$ cat src/rtl/uart_baud_ctrl.sv
`timescale 1ns/1ps
// uart_baud_ctrl: baud-rate selection register and tick scheduler for the UART.
// Derives the oversample tick and the bit tick from the system clock, and swaps
// the active rate through a req/ack handshake only while the link is idle so
// that no frame ever straddles two rates.
//
// Ports:
//   clk_in    - system clock, rising edge
//   rst_n     - asynchronous active-low reset
//   en        - tick enable; counters are held at zero while low
//   cfg_req   - rate-change request (level, dropped by requester after ack)
//   cfg_sel   - requested rate: 00=4800, 01=9600, 10=19200, 11=38400
//   cfg_ack   - one-cycle pulse in the cycle the new rate becomes active
//   link_busy - OR of TX and RX busy
//   pending   - request accepted, waiting for the link to go idle
//   cur_sel   - active rate selection
//   tick_os   - oversample tick, one-cycle pulse
//   tick_bit  - bit tick, coincident with every OVERSAMPLE-th tick_os
module uart_baud_ctrl #(
  parameter int unsigned OVERSAMPLE = 16,
  parameter int unsigned DIV_SEL0   = 651,
  parameter int unsigned DIV_SEL1   = 326,
  parameter int unsigned DIV_SEL2   = 163,
  parameter int unsigned DIV_SEL3   = 81,
  parameter logic [1:0]  RESET_SEL  = 2'b01
) (
  input  logic       clk_in,
  input  logic       rst_n,
  input  logic       en,
  input  logic       cfg_req,
  input  logic [1:0] cfg_sel,
  output logic       cfg_ack,
  input  logic       link_busy,
  output logic       pending,
  output logic [1:0] cur_sel,
  output logic       tick_os,
  output logic       tick_bit
);

  localparam int unsigned DIV_W = 16;
  localparam int unsigned OS_W  = (OVERSAMPLE > 1) ? $clog2(OVERSAMPLE) : 1;
  localparam logic [OS_W-1:0] OS_LAST = OS_W'(OVERSAMPLE - 1);

  typedef enum logic [1:0] {
    RUN       = 2'd0,
    WAIT_IDLE = 2'd1,
    APPLY     = 2'd2
  } state_t;

  state_t             state_q, state_d;
  logic [1:0]         sel_q, sel_d;
  logic [1:0]         cur_sel_d;
  logic [DIV_W-1:0]   div_cnt_q, div_cnt_d;
  logic [OS_W-1:0]    os_cnt_q, os_cnt_d;
  logic               pending_d, cfg_ack_d, tick_os_d, tick_bit_d;
  logic [DIV_W-1:0]   div_last;
  logic               wrap;
  logic               os_wrap;

  // Terminal count of the divider for the active rate.
  always_comb begin
    div_last = DIV_W'(DIV_SEL1 - 1);
    case (cur_sel)
      2'd0:    div_last = DIV_W'(DIV_SEL0 - 1);
      2'd1:    div_last = DIV_W'(DIV_SEL1 - 1);
      2'd2:    div_last = DIV_W'(DIV_SEL2 - 1);
      default: div_last = DIV_W'(DIV_SEL3 - 1);
    endcase
  end

  assign wrap    = en && (div_cnt_q == div_last);
  assign os_wrap = (os_cnt_q == OS_LAST);

  // Next-state, counter and registered-output logic.
  always_comb begin
    state_d    = state_q;
    sel_d      = sel_q;
    cur_sel_d  = cur_sel;
    pending_d  = pending;
    cfg_ack_d  = 1'b0;
    div_cnt_d  = '0;
    os_cnt_d   = '0;
    tick_os_d  = 1'b0;
    tick_bit_d = 1'b0;

    if (en) begin
      div_cnt_d  = wrap ? '0 : div_cnt_q + DIV_W'(1);
      os_cnt_d   = wrap ? (os_wrap ? '0 : os_cnt_q + OS_W'(1)) : os_cnt_q;
      tick_os_d  = wrap;
      tick_bit_d = wrap && os_wrap;
    end

    case (state_q)
      RUN: begin
        if (cfg_req) begin
          sel_d     = cfg_sel;
          pending_d = 1'b1;
          state_d   = WAIT_IDLE;
        end
      end
      WAIT_IDLE: begin
        if (!cfg_req) begin
          pending_d = 1'b0;
          state_d   = RUN;
        end else if (!link_busy) begin
          // Registers loaded here are visible during the APPLY cycle:
          // new rate, cleared counters, ack high, ticks suppressed.
          state_d    = APPLY;
          cur_sel_d  = sel_q;
          pending_d  = 1'b0;
          cfg_ack_d  = 1'b1;
          div_cnt_d  = '0;
          os_cnt_d   = '0;
          tick_os_d  = 1'b0;
          tick_bit_d = 1'b0;
        end
      end
      APPLY:   state_d = RUN;
      default: state_d = RUN;
    endcase
  end

  // State and output registers.
  always_ff @(posedge clk_in or negedge rst_n) begin
    if (!rst_n) begin
      state_q   <= RUN;
      sel_q     <= RESET_SEL;
      cur_sel   <= RESET_SEL;
      div_cnt_q <= '0;
      os_cnt_q  <= '0;
      pending   <= 1'b0;
      cfg_ack   <= 1'b0;
      tick_os   <= 1'b0;
      tick_bit  <= 1'b0;
    end else begin
      state_q   <= state_d;
      sel_q     <= sel_d;
      cur_sel   <= cur_sel_d;
      div_cnt_q <= div_cnt_d;
      os_cnt_q  <= os_cnt_d;
      pending   <= pending_d;
      cfg_ack   <= cfg_ack_d;
      tick_os   <= tick_os_d;
      tick_bit  <= tick_bit_d;
    end
  end

endmodule
$ cat config.mk
export PLATFORM = ihp-sg13g2
export DESIGN_NAME = uart_baud_ctrl
export DESIGN_NICKNAME = d
export VERILOG_FILES = /design/src/rtl/uart_baud_ctrl.sv
export SDC_FILE = /design/constraint.sdc
export NUM_CORES = 1
export LEC_CHECK = 0
export BUFFER_PORTS_ARGS = -buffer_cell sg13g2_buf_2
export CAP_MARGIN = 20
export CELL_PAD_IN_SITES_DETAIL_PLACEMENT = 1
export CELL_PAD_IN_SITES_GLOBAL_PLACEMENT = 1
export CORE_MARGIN = 24
export CORE_UTILIZATION = 47
export DETAILED_ROUTE_END_ITERATION = 10
export PLACE_DENSITY = 0.86
export SYNTH_ARGS = -nofsm -noshare
export SYNTH_HDL_FRONTEND = slang
export SYNTH_SLANG_ARGS = --single-unit
$ cat constraint.sdc
create_clock -name clk_in -period 1.5 [get_ports clk_in]
set_input_delay 0.225 -clock clk_in [delete_from_list [all_inputs] [get_ports clk_in]]
set_output_delay 0.225 -clock clk_in [all_outputs]
set_load 0.02 [all_outputs]
$ cat ihp-sg13g2_excerpts/config.mk
# Some lines of ihp-sg13g2/config.mk
# The design's config.mk overrides what is set with ?=.
export DONT_USE_CELLS += \
sg13g2_lgcp_1 \
sg13g2_sighold \
sg13g2_slgcp_1 \
sg13g2_dfrbp_2
export MIN_ROUTING_LAYER    ?= Metal2
export MAX_ROUTING_LAYER    ?= Metal5
$ cat ihp-sg13g2_excerpts/tech.lef
# Some lines of ihp-sg13g2/lef/sg13g2_tech.lef
LAYER Metal1
  TYPE ROUTING ;
  DIRECTION HORIZONTAL ;
  PITCH 0.42 ;
  WIDTH 0.16 ;
END Metal1
LAYER Metal2
  TYPE ROUTING ;
  DIRECTION VERTICAL ;
  PITCH 0.48 ;
  WIDTH 0.20 ;
END Metal2
LAYER Metal3
  TYPE ROUTING ;
  DIRECTION HORIZONTAL ;
  PITCH 0.42 ;
  WIDTH 0.20 ;
END Metal3
LAYER Metal4
  TYPE ROUTING ;
  DIRECTION VERTICAL ;
  PITCH 0.48 ;
  WIDTH 0.20 ;
END Metal4
LAYER Metal5
  TYPE ROUTING ;
  DIRECTION HORIZONTAL ;
  PITCH 0.42 ;
  WIDTH 0.20 ;
END Metal5
# Some lines of ihp-sg13g2/lef/sg13g2_stdcell.lef
SITE CoreSite
  CLASS CORE ;
  SIZE 0.48 BY 3.78 ;
END CoreSite
$ cat ihp-sg13g2_excerpts/setRC.tcl
# Some lines of ihp-sg13g2/setRC.tcl
# kohm/um and pF/um, for estimates until the routed wires are extracted.
set_layer_rc -layer Metal2 -resistance 2.53519E-03 -capacitance 1.69121E-04
set_layer_rc -layer Metal3 -resistance 1.54329E-03 -capacitance 1.82832E-04
set_layer_rc -layer Metal4 -resistance 6.31424E-04 -capacitance 1.66454E-04
set_layer_rc -layer Metal5 -resistance 6.84051E-04 -capacitance 8.57431E-05
set_wire_rc -signal -resistance 2.07259E-03 -capacitance 1.73072E-04
set_wire_rc -clock -resistance 2.48603E-03 -capacitance 1.44812E-04
$ cat ihp-sg13g2_excerpts/cells.lib
/* An excerpt, not the whole library; the values are those that the flow read. Cells: for some kinds
   of gate, the type with the most instances after synthesis of the first run. It also covers part
   of the worst setup path after synthesis of the first run. Some of that path's arcs have their
   delay table, with only the index points near the path's slews and loads. Of an arc's conditions,
   only those that set its delay on the path are kept. Everything else is left out. */
/* ihp-sg13g2/lib/sg13g2_stdcell_typ_1p20V_25C.lib */
library (sg13g2_stdcell_typ_1p20V_25C) {
  delay_model : table_lookup;
  capacitive_load_unit (1,pf);
  leakage_power_unit : "1pW";
  time_unit : "1ns";
  voltage_unit : "1V";
  nom_temperature : 25;
  nom_voltage : 1.2;
  operating_conditions (sg13g2_stdcell_typ_1p20V_25C) {
    process : 1;
    temperature : 25;
    voltage : 1.2;
  }
  lu_table_template (TIMING_DELAY_7x7ds1) {
    variable_1 : input_net_transition;
    variable_2 : total_output_net_capacitance;
  }
  cell (sg13g2_dfrbpq_1) {
    area : 48.9888;
    cell_leakage_power : 510.516;
    pin (Q) {
      direction : "output";
      function : "IQ";
      timing () {
        related_pin : "CLK";
        timing_sense : non_unate;
        timing_type : rising_edge;
        cell_rise (TIMING_DELAY_7x7ds1) {
          index_1 ("0.0186, 0.0966");
          index_2 ("0.0234, 0.039, 0.0648");
          values ( \
            "0.221556, 0.264872, 0.336742", \
            "0.259702, 0.303134, 0.374646" \
          );
        }
      }
    }
    pin (CLK) {
      direction : "input";
      capacitance : 0.00276968;
    }
    pin (D) {
      direction : "input";
      capacitance : 0.00141962;
    }
    pin (RESET_B) {
      direction : "input";
      capacitance : 0.00508666;
    }
    ff (IQ,IQN) {
      clear : "RESET_B'";
      clocked_on : "CLK";
      next_state : "D";
    }
  }
  cell (sg13g2_inv_1) {
    area : 5.4432;
    cell_leakage_power : 63.0032;
    pin (Y) {
      direction : "output";
      function : "!(A)";
    }
    pin (A) {
      direction : "input";
      capacitance : 0.00286745;
    }
  }
  cell (sg13g2_nand2_1) {
    area : 7.2576;
    cell_leakage_power : 81.2456;
    pin (Y) {
      direction : "output";
      function : "!(A*B)";
    }
    pin (A) {
      direction : "input";
      capacitance : 0.00288593;
    }
    pin (B) {
      direction : "input";
      capacitance : 0.00297812;
    }
  }
  cell (sg13g2_nand4_1) {
    area : 10.8864;
    pin (Y) {
      direction : "output";
      function : "!(A*B*C*D)";
      timing () {
        related_pin : "C";
        timing_sense : negative_unate;
        timing_type : combinational;
        cell_fall (TIMING_DELAY_7x7ds1) {
          index_1 ("0.174, 0.3294");
          index_2 ("0.001, 0.0234, 0.039");
          values ( \
            "0.122763, 0.31317, 0.436788", \
            "0.149237, 0.359991, 0.487556" \
          );
        }
      }
      timing () {
        related_pin : "D";
        timing_sense : negative_unate;
        timing_type : combinational;
        cell_fall (TIMING_DELAY_7x7ds1) {
          index_1 ("0.0966, 0.174");
          index_2 ("0.001, 0.0234, 0.039");
          values ( \
            "0.108794, 0.289985, 0.412895", \
            "0.1265, 0.313436, 0.436884" \
          );
        }
      }
    }
    pin (A) {
      direction : "input";
      capacitance : 0.00287103;
    }
    pin (B) {
      direction : "input";
      capacitance : 0.00301034;
    }
    pin (C) {
      direction : "input";
      capacitance : 0.00302907;
    }
    pin (D) {
      direction : "input";
      capacitance : 0.00299934;
    }
  }
  cell (sg13g2_nor2_1) {
    area : 7.2576;
    cell_leakage_power : 82.9235;
    pin (Y) {
      direction : "output";
      function : "!(A+B)";
    }
    pin (A) {
      direction : "input";
      capacitance : 0.00304068;
    }
    pin (B) {
      direction : "input";
      capacitance : 0.00291906;
    }
  }
  cell (sg13g2_nor2_2) {
    area : 10.8864;
    pin (Y) {
      direction : "output";
      function : "!(A+B)";
      timing () {
        related_pin : "B";
        timing_sense : negative_unate;
        timing_type : combinational;
        cell_rise (TIMING_DELAY_7x7ds1) {
          index_1 ("0.0186, 0.0966");
          index_2 ("0.001, 0.0234");
          values ( \
            "0.0310609, 0.0993172", \
            "0.0515849, 0.133242" \
          );
        }
      }
    }
    pin (A) {
      direction : "input";
      capacitance : 0.00580332;
    }
    pin (B) {
      direction : "input";
      capacitance : 0.00560432;
    }
  }
  cell (sg13g2_nor3_2) {
    area : 16.3296;
    pin (Y) {
      direction : "output";
      function : "!(A+B+C)";
      timing () {
        related_pin : "B";
        timing_sense : negative_unate;
        timing_type : combinational;
        cell_rise (TIMING_DELAY_7x7ds1) {
          index_1 ("0.174, 0.3294");
          index_2 ("0.001, 0.0468, 0.078");
          values ( \
            "0.103805, 0.324675, 0.46273", \
            "0.121817, 0.374676, 0.516109" \
          );
        }
      }
    }
    pin (A) {
      direction : "input";
      capacitance : 0.00575969;
    }
    pin (B) {
      direction : "input";
      capacitance : 0.0057518;
    }
    pin (C) {
      direction : "input";
      capacitance : 0.00557185;
    }
  }
  cell (sg13g2_xor2_1) {
    area : 14.5152;
    cell_leakage_power : 184.817;
    pin (X) {
      direction : "output";
      function : "(A^B)";
      timing () {
        related_pin : "B";
        timing_sense : positive_unate;
        timing_type : combinational;
        when : "!A";
        cell_fall (TIMING_DELAY_7x7ds1) {
          index_1 ("0.0966, 0.174, 0.3294");
          index_2 ("0.001, 0.0234");
          values ( \
            "0.112178, 0.174534", \
            "0.133433, 0.197358", \
            "0.163567, 0.230612" \
          );
        }
      }
    }
    pin (A) {
      direction : "input";
      capacitance : 0.00574527;
    }
    pin (B) {
      direction : "input";
      capacitance : 0.00513561;
    }
  }
}
# Word-level counts from Yosys, hierarchy flattened

Index checks and enable logic that the tools add are counted.

Bits in registers: 30
Output and inout bits: 6
Word-level logic and storage cells: 59

Bitwise operators: 1
Equality and inequality tests: 7
Reductions and logical operators: 9
Muxes and demuxes: 31
Add/subtract/negate cells: 2

Operators with widths:

| cell                    | number |
|---|---|
| $mux W16                | 5 |
| $pmux W10 S3            | 1 |
| $mux W4                 | 6 |
| $add A16 B1 Y16 const B | 1 |
| $eq A16 B16 Y1          | 1 |
| $mux W1                 | 14 |
| $mux W2                 | 3 |
| $reduce_and A3 Y1       | 2 |
| $add A4 B1 Y4 const B   | 1 |
| $eq A2 B1 Y1 const B    | 2 |
| $eq A4 B4 Y1 const B    | 1 |
| $logic_not A2 Y1        | 2 |
| $pmux W2 S2             | 1 |
| $reduce_and A2 Y1       | 2 |
| $ne A3 B3 Y1 const B    | 1 |
| $eq A2 B2 Y1 const B    | 1 |
| $logic_and A1 B1 Y1     | 2 |
| $ne A2 B2 Y1 const B    | 1 |
| $pmux W1 S2             | 1 |
| $reduce_bool A2 Y1      | 1 |
| $not A1 Y1              | 1 |

# Longest topological paths before layout

Gate-level depths: netlist of the first run.

Word-level depth: 9
Depth in mapped cells: 6
Depth with buffers taken out: 5

# Worst setup path after synthesis of the first run

No wires, ideal clock.

Kind: register to register
Start point: register div_cnt_q[0]
End point: register div_cnt_q[14]
Setup slack: 0.365 ns
Library setup time: 0.120 ns
Stages on the path, launching flop included: 6
Data arrival time: 1.015 ns
Cells stage by stage: dfrbpq_1 -> nand4_1 -> nor3_2 -> nand4_1 -> xor2_1 -> nor2_2

Word-level cells in the longest chain between the ends: 7

Ends and longest elaborated chain:

| element                                                 | RTL line | text |
|---|---|---|
| start: declaration                                      | 53       | `logic [DIV_W-1:0] div_cnt_q, div_cnt_d;` |
| start signal: assignment                                | 139      | `div_cnt_q <= div_cnt_d;` |
| branches (longest 2 deep; another with $add A16 B1 Y16) | --       |  |
| $mux W16 (*)                                            | 87       | `div_cnt_d = wrap ? '0 : div_cnt_q + DIV_W'(1);` |
| $mux W16 (*)                                            | 86       | `if (en) begin` |
| $mux W16                                                | 105      | `end else if (!link_busy) begin` |
| $mux W16                                                | 102      | `if (!cfg_req) begin` |
| $mux W16 (*)                                            | 93       | `case (state_q)` |
| via div_cnt_d[14]                                       | 53       |  |

Mark *: on every way through the listed nets, which the timed path passes.
A chain may end at the register's enable or synchronous reset.

# Worst setup path after layout of the first run

Start point: register div_cnt_q[12]
End point: register div_cnt_q[2]

Word-level cells in the longest chain between the ends: 7

Ends and longest elaborated chain:

| element                 | RTL line | text |
|---|---|---|
| $eq A16 B16 Y1 (*)      | 71       | `assign wrap = en && (div_cnt_q == div_last);` |
| $logic_and A1 B1 Y1 (*) | 71       |  |
| $mux W16 (*)            | 87       |  |
| $mux W16 (*)            | 86       |  |
| $mux W16                | 105      |  |
| $mux W16                | 102      |  |
| $mux W16 (*)            | 93       |  |
| via div_cnt_d[2]        | 53       |  |

Mark *: on every way through the listed nets, which the timed path passes. The rest lies on a longest branch.

# The excerpt's cells in the synthesized netlist of the first run

Cells by type:

| library cell     | number | area of all instances (µm²) |
|---|---|---|
| dfrbpq_1         | 30     | 1,469.7 |
| nor2_1           | 23     | 166.9 |
| nand2_1          | 11     | 79.8 |
| xor2_1           | 9      | 130.6 |
| nand4_1          | 8      | 87.1 |
| inv_1            | 8      | 43.5 |
| nor2_2           | 2      | 21.8 |
| nor3_2           | 1      | 16.3 |
| other types (20) | 62     | 709.3 |
| total            | 154    | 2,725.1 |

# Slew, load and delay along the worst setup path after synthesis of the first run

No wires, ideal clock.

Kind: register to register
Launch clock arrival: 0.0000 ns

Arc by arc:

| library cell | pins     | edges        | input transition (ns) | fanout | load capacitance (pF) | arc delay (ns) |
|---|---|---|---|---|---|---|
| dfrbpq_1     | CLK -> Q | rise -> rise | 0.0000                | 8      | 0.0262                | 0.2202 |
| nand4_1      | D -> Y   | rise -> fall | 0.1142                | 4      | 0.0167                | 0.2410 |
| nor3_2       | B -> Y   | fall -> rise | 0.2182                | 7      | 0.0231                | 0.2197 |
| nand4_1      | C -> Y   | rise -> fall | 0.1942                | 1      | 0.0050                | 0.1611 |
| xor2_1       | B -> X   | fall -> fall | 0.1068                | 1      | 0.0055                | 0.1274 |
| nor2_2       | B -> Y   | fall -> rise | 0.0668                | 1      | 0.0014                | 0.0451 |

Data arrival time: 1.0146 ns
Required time: 1.3795 ns
Setup slack: 0.3649 ns

==> results of run 1 <==
[kinds of logic after synthesis]
group	after synthesis	share of synthesized area [%]
AND/OR/NAND/NOR	77	25.8
flip-flops	30	53.9
AO/OA/AOI/OAI	16	5.99
XOR/XNOR	15	7.99
buffers and inverters	11	3.00
multiplexers	5	3.33
[critical path, stage by stage (launching register included)]
cell,delay [ns]
dfrbpq_1,0.22
nor4_1,0.17
nand2_1,0.17
nor2_1,0.18
a21o_1,0.18
buf_1,0.17
nor2_1,0.08
[cell usage after synthesis, drive strengths merged, types with 4 or more instances]
cell	instances
xor2	9
dfrbpq	30
nand2b	4
xnor2	6
inv	8
o21ai	6
nor2b	7
nand3	5
a21oi	4
nand2	11
nor2	25
nand4	8
mux2	5
[layer usage]
layer	global-route usage [%]	part of all wire, %
Metal5	0	0
Metal2	12.2	54
Metal3	7.23	44
Metal4	0.119	2.0
[cell type report]
cell class / count / area [um2]
clock buffer: 9 / 131
sequential: 30 / 1470
clock inverter: 2 / 10.9
multi-input combinational: 113 / 1170
timing repair buffer: 21 / 174
inverter: 8 / 43.5
fill: 363 / 2440
[report_power, final]
group | switching [mW] | total (mW) | internal (mW)
Combinational | 0.0941 | 0.168 | 0.0740
Sequential | 0.0326 | 1.16 | 1.13
Clock | 0.180 | 0.403 | 0.223
Total | 0.307 | 1.73 | 1.43
[registers in the layout, summed over array words and instances (netlist names)]
name       cells
div_cnt_q     16
os_cnt_q       4
state_q        2
tick_os        1
sel_q          2
cfg_ack        1
tick_bit       1
pending        1
cur_sel        2
[worst min path at each step]
stage | endpoint | slack, ns | cells past startpoint
after CTS | sel_q[1]$_DFFE_PN0P_ | 0.20 | 2
after detailed placement | cur_sel[0]$_DFFE_PN1P_ | 0.28 | 2
final | sel_q[1]$_DFFE_PN0P_ | 0.21 | 2
after floorplan | cur_sel[0]$_DFFE_PN1P_ | 0.26 | 2
after global placement | cur_sel[0]$_DFFE_PN1P_ | 0.28 | 2
after global routing | sel_q[1]$_DFFE_PN0P_ | 0.20 | 2
==> results.md, run 1 <==
* Required @ worst endpoint at 1.59 ns
* Avg Cell Area, Syn at 17.7 um2
* I/O pins at 13
* RePlAce Congestion at 0.489
* Synth cell types at 28
* Setup slack, reg-to-reg at 0.20 ns
* WS Path Type: reg2reg
* Nets at 190
* Vias per cell at about 6.4
* Maxcap violations at 0
* Final WL at 4.76 mm
* Final std cells w/o fill at between 150 and 200
* Tapcells at 0
* Post-place instance area at between 2000 and 3000 um2
* Synth top area share at around 54%
* Tot Pwr at ~1.7 mW
* Status: complete, no violations
* Core Box Area at 5450 um2
* Setup violations, final at 0
* RR Endpoint: div_cnt_q[2]$_DFF_PN0_
* Worst-Margin Slew at 0.276 ns
* Worst r2r src: div_cnt_q[12]$_DFF_PN0_
* Initial drt markers at 63
* Die X at approximately 120 um
* Tcrit/Tclk final at 86.5%
* Arrival @ worst endpoint at about 1.4 ns
* Area delta synth->final at 10.2%
* Util after Layout at roughly 55%
* CP Capture Type: register
* DRC Markers at 0
* CP max FO at 8
* Starting density of the core at about 50%
* Worst hold path type: in2reg
* Largest net degree at the start of global routing at 9
* WL Metal2 at 2.59 mm
* Cts bufs inserted at 9
* Drt first pass iters at 4
* WL Metal4 at 94 um
* Dominant cell type by area after synthesis: dfrbpq_1
* Initial antenna violation count at 0
* Fmax at ~770 MHz
* Placed Cells at 172
* Commonest non-fill, non-tap cell in the layout: dfrbpq_1
* TritonCTS Sinks at 30
* Final antenna-violating net count at 0
* Post-route cell area at 3000 um2
* Post-CTS setup repair buffer count at 0
* Post-CTS Hold Buffers at 0
* Most common flop cell mapped by yosys: dfrbpq_1
* Routed vias at 1,177
* Clock Root Buffer: buf_4
* Syn Inst Count at 154
* Post-DP HPWL at roughly 3.6 mm
* Post-CTS Resized at 0
* # rows at 19
* Max-fanout violation count at 0
* First-pass GRT wire length at 8.16 mm
* PortBufs at 12
* Slew Limit Headroom at 89.0%
* Setup slack after layout at 0.203 ns
* Setup TNS at 0 ns
* Number of global-route vias before repair at between 1k and 1.5k
* Synthesized cell area at 2730 um2
* Number of synthesis warnings at 1
* Final global-route overflow total at 0
* Die area at between 15,000 and 20,000 um2
* Power density over the cells at 578 nW/um2
* Synth top area cells: dfrbpq_1 (54%), nor2_1 (6.1%), xor2_1 (4.8%), mux2_1 (3.3%), nand4_1 (3.2%)
* TritonCTS clock tree: done
* Critical Path Start Type: register
* Vert. Die Dim at 124 um
* Share of cells above drive strength 1 at between 10% and 20%
* Worst hold margin at just over 0.2 ns
* Seq/Total Area, Yosys at between 50% and 60%
* Crit path time final at approximately 1.3 ns
* Max clock buf depth at 2
* Max rail drop VDD at 0.00362 V
* CP startpoint: div_cnt_q[12]$_DFF_PN0_
* WL per Instance at about 26 um
* Gr usage total at 4.73%
* Clk_skew at 0.00675 ns
* Leakage at 147 nW
* ANT cells at 0
* H-tree Lvls at 3
* Critical Path Sink: div_cnt_q[2]$_DFF_PN0_
* Most frequent cells in the layout: dfrbpq_1 (30), nor2_1 (23), buf_2 (12)
* RSZ-0062 raised after global routing: false
* Hold Crit Start: cfg_sel[1]
* Pre-CTS WS at 0.208 ns
* Net Count, Synth at 161
* Metal3 wire length at ~2.1 mm
* #FFs+latches synth at 30
* Clock transition at path regs at approximately 0.04 ns
* Clk Latency, worst-skew pair at approximately 0.22 ns
* Count of final hold-check violations at 0
* Worst R2R Path Depth at 6
* Max-slew violation count at 0
No activity file was read; power rests on OpenSTA's default activity.
==> run 2, diff against run 1 <==
Settings changed: CORE_UTILIZATION 47 to 45, PLACE_DENSITY 0.86 to 0.83.
==> results.md, run 2 (synthesis results as in run 1) <==
* Cts bufs inserted at 9 (unchanged)
* Max clock buf depth at 2 (unchanged)
* WL Metal2 at 2.33 mm (-10%)
* Tapcells at 0 (unchanged)
* Crit path time final at 1.28 ns (-0.0135 ns)
* Tcrit/Tclk final at 85.6% (-0.90 points)
* Largest net degree at the start of global routing at 9 (unchanged)
* GR Util Metal3 at 6.56% (-0.67 points)
* Most frequent CP cell: nor2_1
* Final WL at 4.42 mm (-7.2%)
* Core Box Area at 5580 um2 (+2.5%)
* Post-CTS setup repair buffer count at 0 (unchanged)
* Maxcap violations at 0 (unchanged)
* WL Metal4 at 97 um (+3.2%)
* Nets at 191 (+0.53%)
* Starting density of the core at 48.8% (-1.2 points)
* # rows at 19 (unchanged)
* PortBufs at 12 (unchanged)
* Clk Latency, worst-skew pair at 0.22 ns (about the same)
* RePlAce Congestion at 0.492 (+0.57%)
* Registers with the most flip-flops: div_cnt_q (16), os_cnt_q (4)
* Most frequent cells in the layout: dfrbpq_1 (30), nor2_1 (23), buf_2 (12)
* H-tree Lvls at 3 (unchanged)
* Slew Limit Headroom at 89.3% (+0.31 points)
* Worst hold path type: in2reg
* CP max FO at 8 (unchanged)
* Die X at 126 um (+1.3%)
* Fillcell total at 386 (+6.3%)
* Post-CTS Resized at 0 (unchanged)
* Clock Root Buffer: buf_4
* Busiest layer in global routing: Metal2
* TritonCTS clock tree: done
* Fmax at 779 MHz (+1.0%)
* Critical Path Start Type: register
* Number of flip-flops under the largest register name at 16 (unchanged)
* Gr usage total at 4.24% (-0.49 points)
* Critical Path, Cell by Cell: nor4_1 > nand2_1 > nor2_1 > a21o_1 > buf_1 > nor2_1
* Setup TNS at 0 ns (unchanged)
* Setup violations, final at 0 (unchanged)
* Clk_skew at 0.00539 ns (-0.00136 ns)
* Initial drt markers at 67 (+6.3%)
* Slowest cell delay on critical path at 0.21 ns (about the same)
* Final antenna-violating net count at 0 (unchanged)
* Worst-Margin Slew at 0.268 ns (-0.00777 ns)
* Power density over the cells at 577 nW/um2 (-0.18%)
* Reg with most FFs: div_cnt_q
* CP top delay family: simple AND/OR/NAND/NOR gates
* Count of final hold-check violations at 0 (unchanged)
* Register area at 1470 um2 (unchanged)
* Metal3 wire length at 2.00 mm (-4.0%)
* Required @ worst endpoint at 1.59 ns (about the same)
* ANT cells at 0 (unchanged)
* Area of the multi-input gates at 1170 um2 (unchanged)
* Post-CTS Hold Buffers at 0 (unchanged)
* Vias per cell at 6.18 (-3.8%)
* TritonCTS Sinks at 30 (unchanged)
* Worst r2r src: div_cnt_q[12]$_DFF_PN0_
* Share of cells above drive strength 1 at 13.6% (-0.074 points)
* Initial antenna violation count at 0 (unchanged)
* RSZ-0062 raised after global routing: false
* Arrival @ worst endpoint at 1.37 ns (-0.02 ns)
* Area delta synth->final at 10.5%
* Post-DP HPWL at 3.35 mm (-7.3%)
* Setup slack, reg-to-reg at 0.22 ns (about the same)
* CP Capture Type: register
* Global Route Metal2 Usage at 10.7% (-1.4 points)
* First-pass GRT wire length at 7.36 mm (-9.8%)
* I/O pins at 13 (unchanged)
* Max-fanout violation count at 0 (unchanged)
* Post-route cell area at 3010 um2 (+0.24%)
* Commonest non-fill, non-tap cell in the layout: dfrbpq_1
* Final global-route overflow total at 0 (unchanged)
* GRT Metal4 Usage at 0.147% (+0.028 points)
* Slowest-stage cell, CP: dfrbpq_1
* Max-slew violation count at 0 (unchanged)
* Die area at 15,800 um2 (+2.7%)
* Clock transition at path regs at 0.04 ns (about the same)
* Post-place instance area at 2870 um2 (+0.25%)
* Hold Crit Start: cfg_sel[1]
* CP bufs+invs at 1 (unchanged)
* Number of global-route vias before repair at 1,238 (-2.7%)
* Vert. Die Dim at 126 um (+1.3%)
* WS Path Type: reg2reg
* Drt first pass iters at 4 (unchanged)
* Max rail drop VDD at 0.00573 V (+58%)
* Status: complete, no violations
* WL per Instance at 24.0 um (-7.7%)
* Routed vias at 1,138 (-3.3%)
* DRC Markers at 0 (unchanged)
* Leakage at 153 nW (+3.8%)
* CP startpoint: div_cnt_q[12]$_DFF_PN0_
run 2: path summary, 6_finish.rpt:
| check | end | cells after the start |
|---|---|---|
| worst max-delay path | div_cnt_q[5]$_DFF_PN0_ | 6 |
| worst min-delay path | sel_q[1]$_DFFE_PN0P_ | 2 |
| worst max register to register | div_cnt_q[5]$_DFF_PN0_ | 6 |
| worst min register to register | cur_sel[0]$_DFFE_PN1P_ | 2 |
| max in group asynchronous | div_cnt_q[2]$_DFF_PN0_ | 3 |
| min in group asynchronous | div_cnt_q[14]$_DFF_PN0_ | 1 |
run 2: routing by layer:
layer,share of wire (%),vias to the layer above
Metal1,-,614
Metal2,53,499
Metal3,45,25
Metal4,2.2,0
Metal5,0,-
run 2: area by class of cell:
cell class                      instances  area share [%]
Multi-Input combinational cell        113            39.0
Inverter                                8            1.45
Clock buffer                            9            4.34
Sequential cell                        30            48.8
Clock inverter                          2           0.362
Timing Repair Buffer                   22            6.03
run 2: through the flow:
stage | instances | power (mW) | setup WS [ns] | hold WS [ns] | util (%)
6_report | 184 | 1.74 | 0.216 | 0.199 | 53.9
3_5_place_dp | 173 | 1.34 | 0.246 | 0.294 | 51.4
5_1_grt | 184 | 1.81 | 0.0960 | 0.180 | 53.9
2_1_floorplan | 154 | 1.28 | 0.365 | 0.262 | -
4_1_cts | 184 | 1.75 | 0.209 | 0.193 | 53.9
3_3_place_gp | 173 | 1.33 | 0.280 | 0.271 | 51.4
run 2: power breakdown:
part	total, mW	switching (mW)	internal [mW]
registers	1.16	0.0327	1.13
logic	0.166	0.0912	0.0745
clock network	0.406	0.184	0.223
==> run 3, diff against run 2 <==
Settings changed: CORE_MARGIN 24 to 20.
Clock period 1.5 ns to 1.3 ns, I/O delays scaled along.
==> results.md, run 3 (synthesis results as in run 1) <==
* Status: complete, no violations
* TritonCTS clock tree: done
* DRC Markers at 0 (unchanged)
* Leakage at 148 nW (-2.9%)
* Pre-CTS WS at 0.0592 ns (-0.187 ns)
* Clock transition at path regs at 0.04 ns (about the same)
* WL per Instance at 23.9 um (-0.37%)
* Die X at 118 um (-6.4%)
* CP max FO at 6 (-2)
* Final antenna-violating net count at 0 (unchanged)
* Share of cells above drive strength 1 at 16.8% (+3.2 points)
* Final WL at 4.57 mm (+3.4%)
* Vias per cell at 6.16 (-0.36%)
* WS Path Type: reg2reg
* Max-fanout violation count at 0 (unchanged)
* Gr usage total at 4.88% (+0.64 points)
* Worst hold path type: in2reg
* TritonCTS Sinks at 30 (unchanged)
* Clk_skew at 0.00319 ns (-0.00219 ns)
* Core Box Area at 5550 um2 (-0.62%)
* ANT cells at 0 (unchanged)
* Crit path time final at 1.17 ns (-0.116 ns)
* Clock Root Buffer: buf_4
* Count of final hold-check violations at 0 (unchanged)
* Register area at 1470 um2 (+0.25%)
* Area delta synth->final at 13.4%
* Placed Cells at 175 (+1.2%)
* I/O pins at 13 (unchanged)
* Die area at 13,900 um2 (-12%)
* Arrival @ worst endpoint at 1.26 ns (-0.11 ns)
* Required @ worst endpoint at 1.40 ns (-0.19 ns)
* CP Capture Type: register
* Commonest non-fill, non-tap cell in the layout: dfrbpq_1
* Critical Path Start Type: register
* Post-DP HPWL at 3.47 mm (+3.5%)
* Tcrit/Tclk final at 89.8% (+4.2 points)
* Drt first pass iters at 5 (+1)
* Final std cells w/o fill at 191 (+3.8%)
* Starting density of the core at 49.1% (+0.30 points)
* Initial antenna violation count at 0 (unchanged)
* Setup TNS at 0 ns (unchanged)
* H-tree Lvls at 3 (unchanged)
* Clk Latency, worst-skew pair at 0.22 ns (about the same)
* Final global-route overflow total at 0 (unchanged)
* Cts bufs inserted at 9 (unchanged)
* Largest net degree at the start of global routing at 9 (unchanged)
* Setup slack after layout at 0.133 ns (-0.0838 ns)
* Routed vias at 1,177 (+3.4%)
* Worst-Margin Slew at 0.223 ns (-0.0453 ns)
* Max-slew violation count at 0 (unchanged)
* # rows at 19 (unchanged)
* Initial drt markers at 85 (+27%)
* Max clock buf depth at 2 (unchanged)
* Tot Pwr at 2.02 mW (+16%)
* Number of global-route vias before repair at 1,178 (-4.8%)
* Vert. Die Dim at 118 um (-6.4%)
* Tapcells at 0 (unchanged)
* Most frequent cells in the layout: dfrbpq_1 (28), nor2_1 (22), buf_2 (15)
* RePlAce Congestion at 0.487 (-1.1%)
* Max rail drop VDD at 0.00502 V (-12%)
* Setup violations, final at 0 (unchanged)
* Number of flip-flops under the largest register name at 16 (unchanged)
* Post-place instance area at 2900 um2 (+1.1%)
* Worst hold margin at 0.170 ns (-0.0284 ns)
* Fillcell total at 372 (-3.6%)
* First-pass GRT wire length at 7.34 mm (-0.30%)
* Post-route cell area at 3090 um2 (+2.7%)
* Maxcap violations at 0 (unchanged)
* Util after Layout at 55.7% (+1.8 points)
* Area of the multi-input gates at 1180 um2 (+0.31%)
* Registers with the most flip-flops: div_cnt_q (16), os_cnt_q (4)
* Power density over the cells at 653 nW/um2 (+13%)
* Nets at 198 (+3.7%)
* Reg with most FFs: div_cnt_q
* PortBufs at 12 (unchanged)
* Fmax at 857 MHz (+9.9%)
* Slew Limit Headroom at 91.1% (+1.8 points)
==> run 3: per-layer routing <==
layer / global-route usage (%) / vias to the layer above / routed length [um]
Metal1: - / 621 / -
Metal2: 13.3 / 538 / 2650
Metal3: 6.83 / 16 / 1800
Metal4: 0.273 / 2 / 113
Metal5: 0 / - / 4
==> run 3: worst paths after layout <==
check / start / slack (ns) / to / cells after the start
worst max-delay path: div_cnt_q[1]$_DFF_PN0_ / 0.13 / div_cnt_q[7]$_DFF_PN0_ / 6
worst min-delay path: cfg_sel[1] / 0.17 / sel_q[1]$_DFFE_PN0P_ / 2
worst max register to register: div_cnt_q[1]$_DFF_PN0_ / 0.13 / div_cnt_q[7]$_DFF_PN0_ / 6
worst min register to register: sel_q[0]$_DFFE_PN1P_ / 0.29 / cur_sel[0]$_DFFE_PN1P_ / 2
max in group asynchronous: rst_n / 0.81 / div_cnt_q[6]$_DFF_PN0_ / 2
min in group asynchronous: rst_n / 0.19 / div_cnt_q[11]$_DFF_PN0_ / 1
==> run 3: critical path: stages, from the launching register on <==
cell      delay, ns
dfrbpq_1       0.25
nand4_1        0.19
buf_1          0.14
nor2_1         0.16
nand3_1        0.13
xor2_1         0.11
nor2_1         0.05
==> run 3: where the power goes <==
| group | total [mW] | internal (mW) | switching, mW |
|---|---|---|---|
| combinational | 0.207 | 0.0961 | 0.110 |
| sequential | 1.35 | 1.31 | 0.0387 |
| clock | 0.466 | 0.257 | 0.209 |
==> run 3: layout make-up <==
cell class,count,share of cell area [%]
inverter,8,1.41
clock buffer,9,4.23
timing repair buffer,29,8.22
clock inverter,2,0.352
multi-input combinational,113,38.1
sequential,30,47.7
==> run 3: what timing repair did <==
| item | 4_1_cts | 5_1_grt |
|---|---|---|
| gates resized for setup | 0 | 5 |
| hold buffers | 0 | 0 |
| setup buffers | 0 | 5 |
| endpoints found under the setup margin | 0 | 3 |
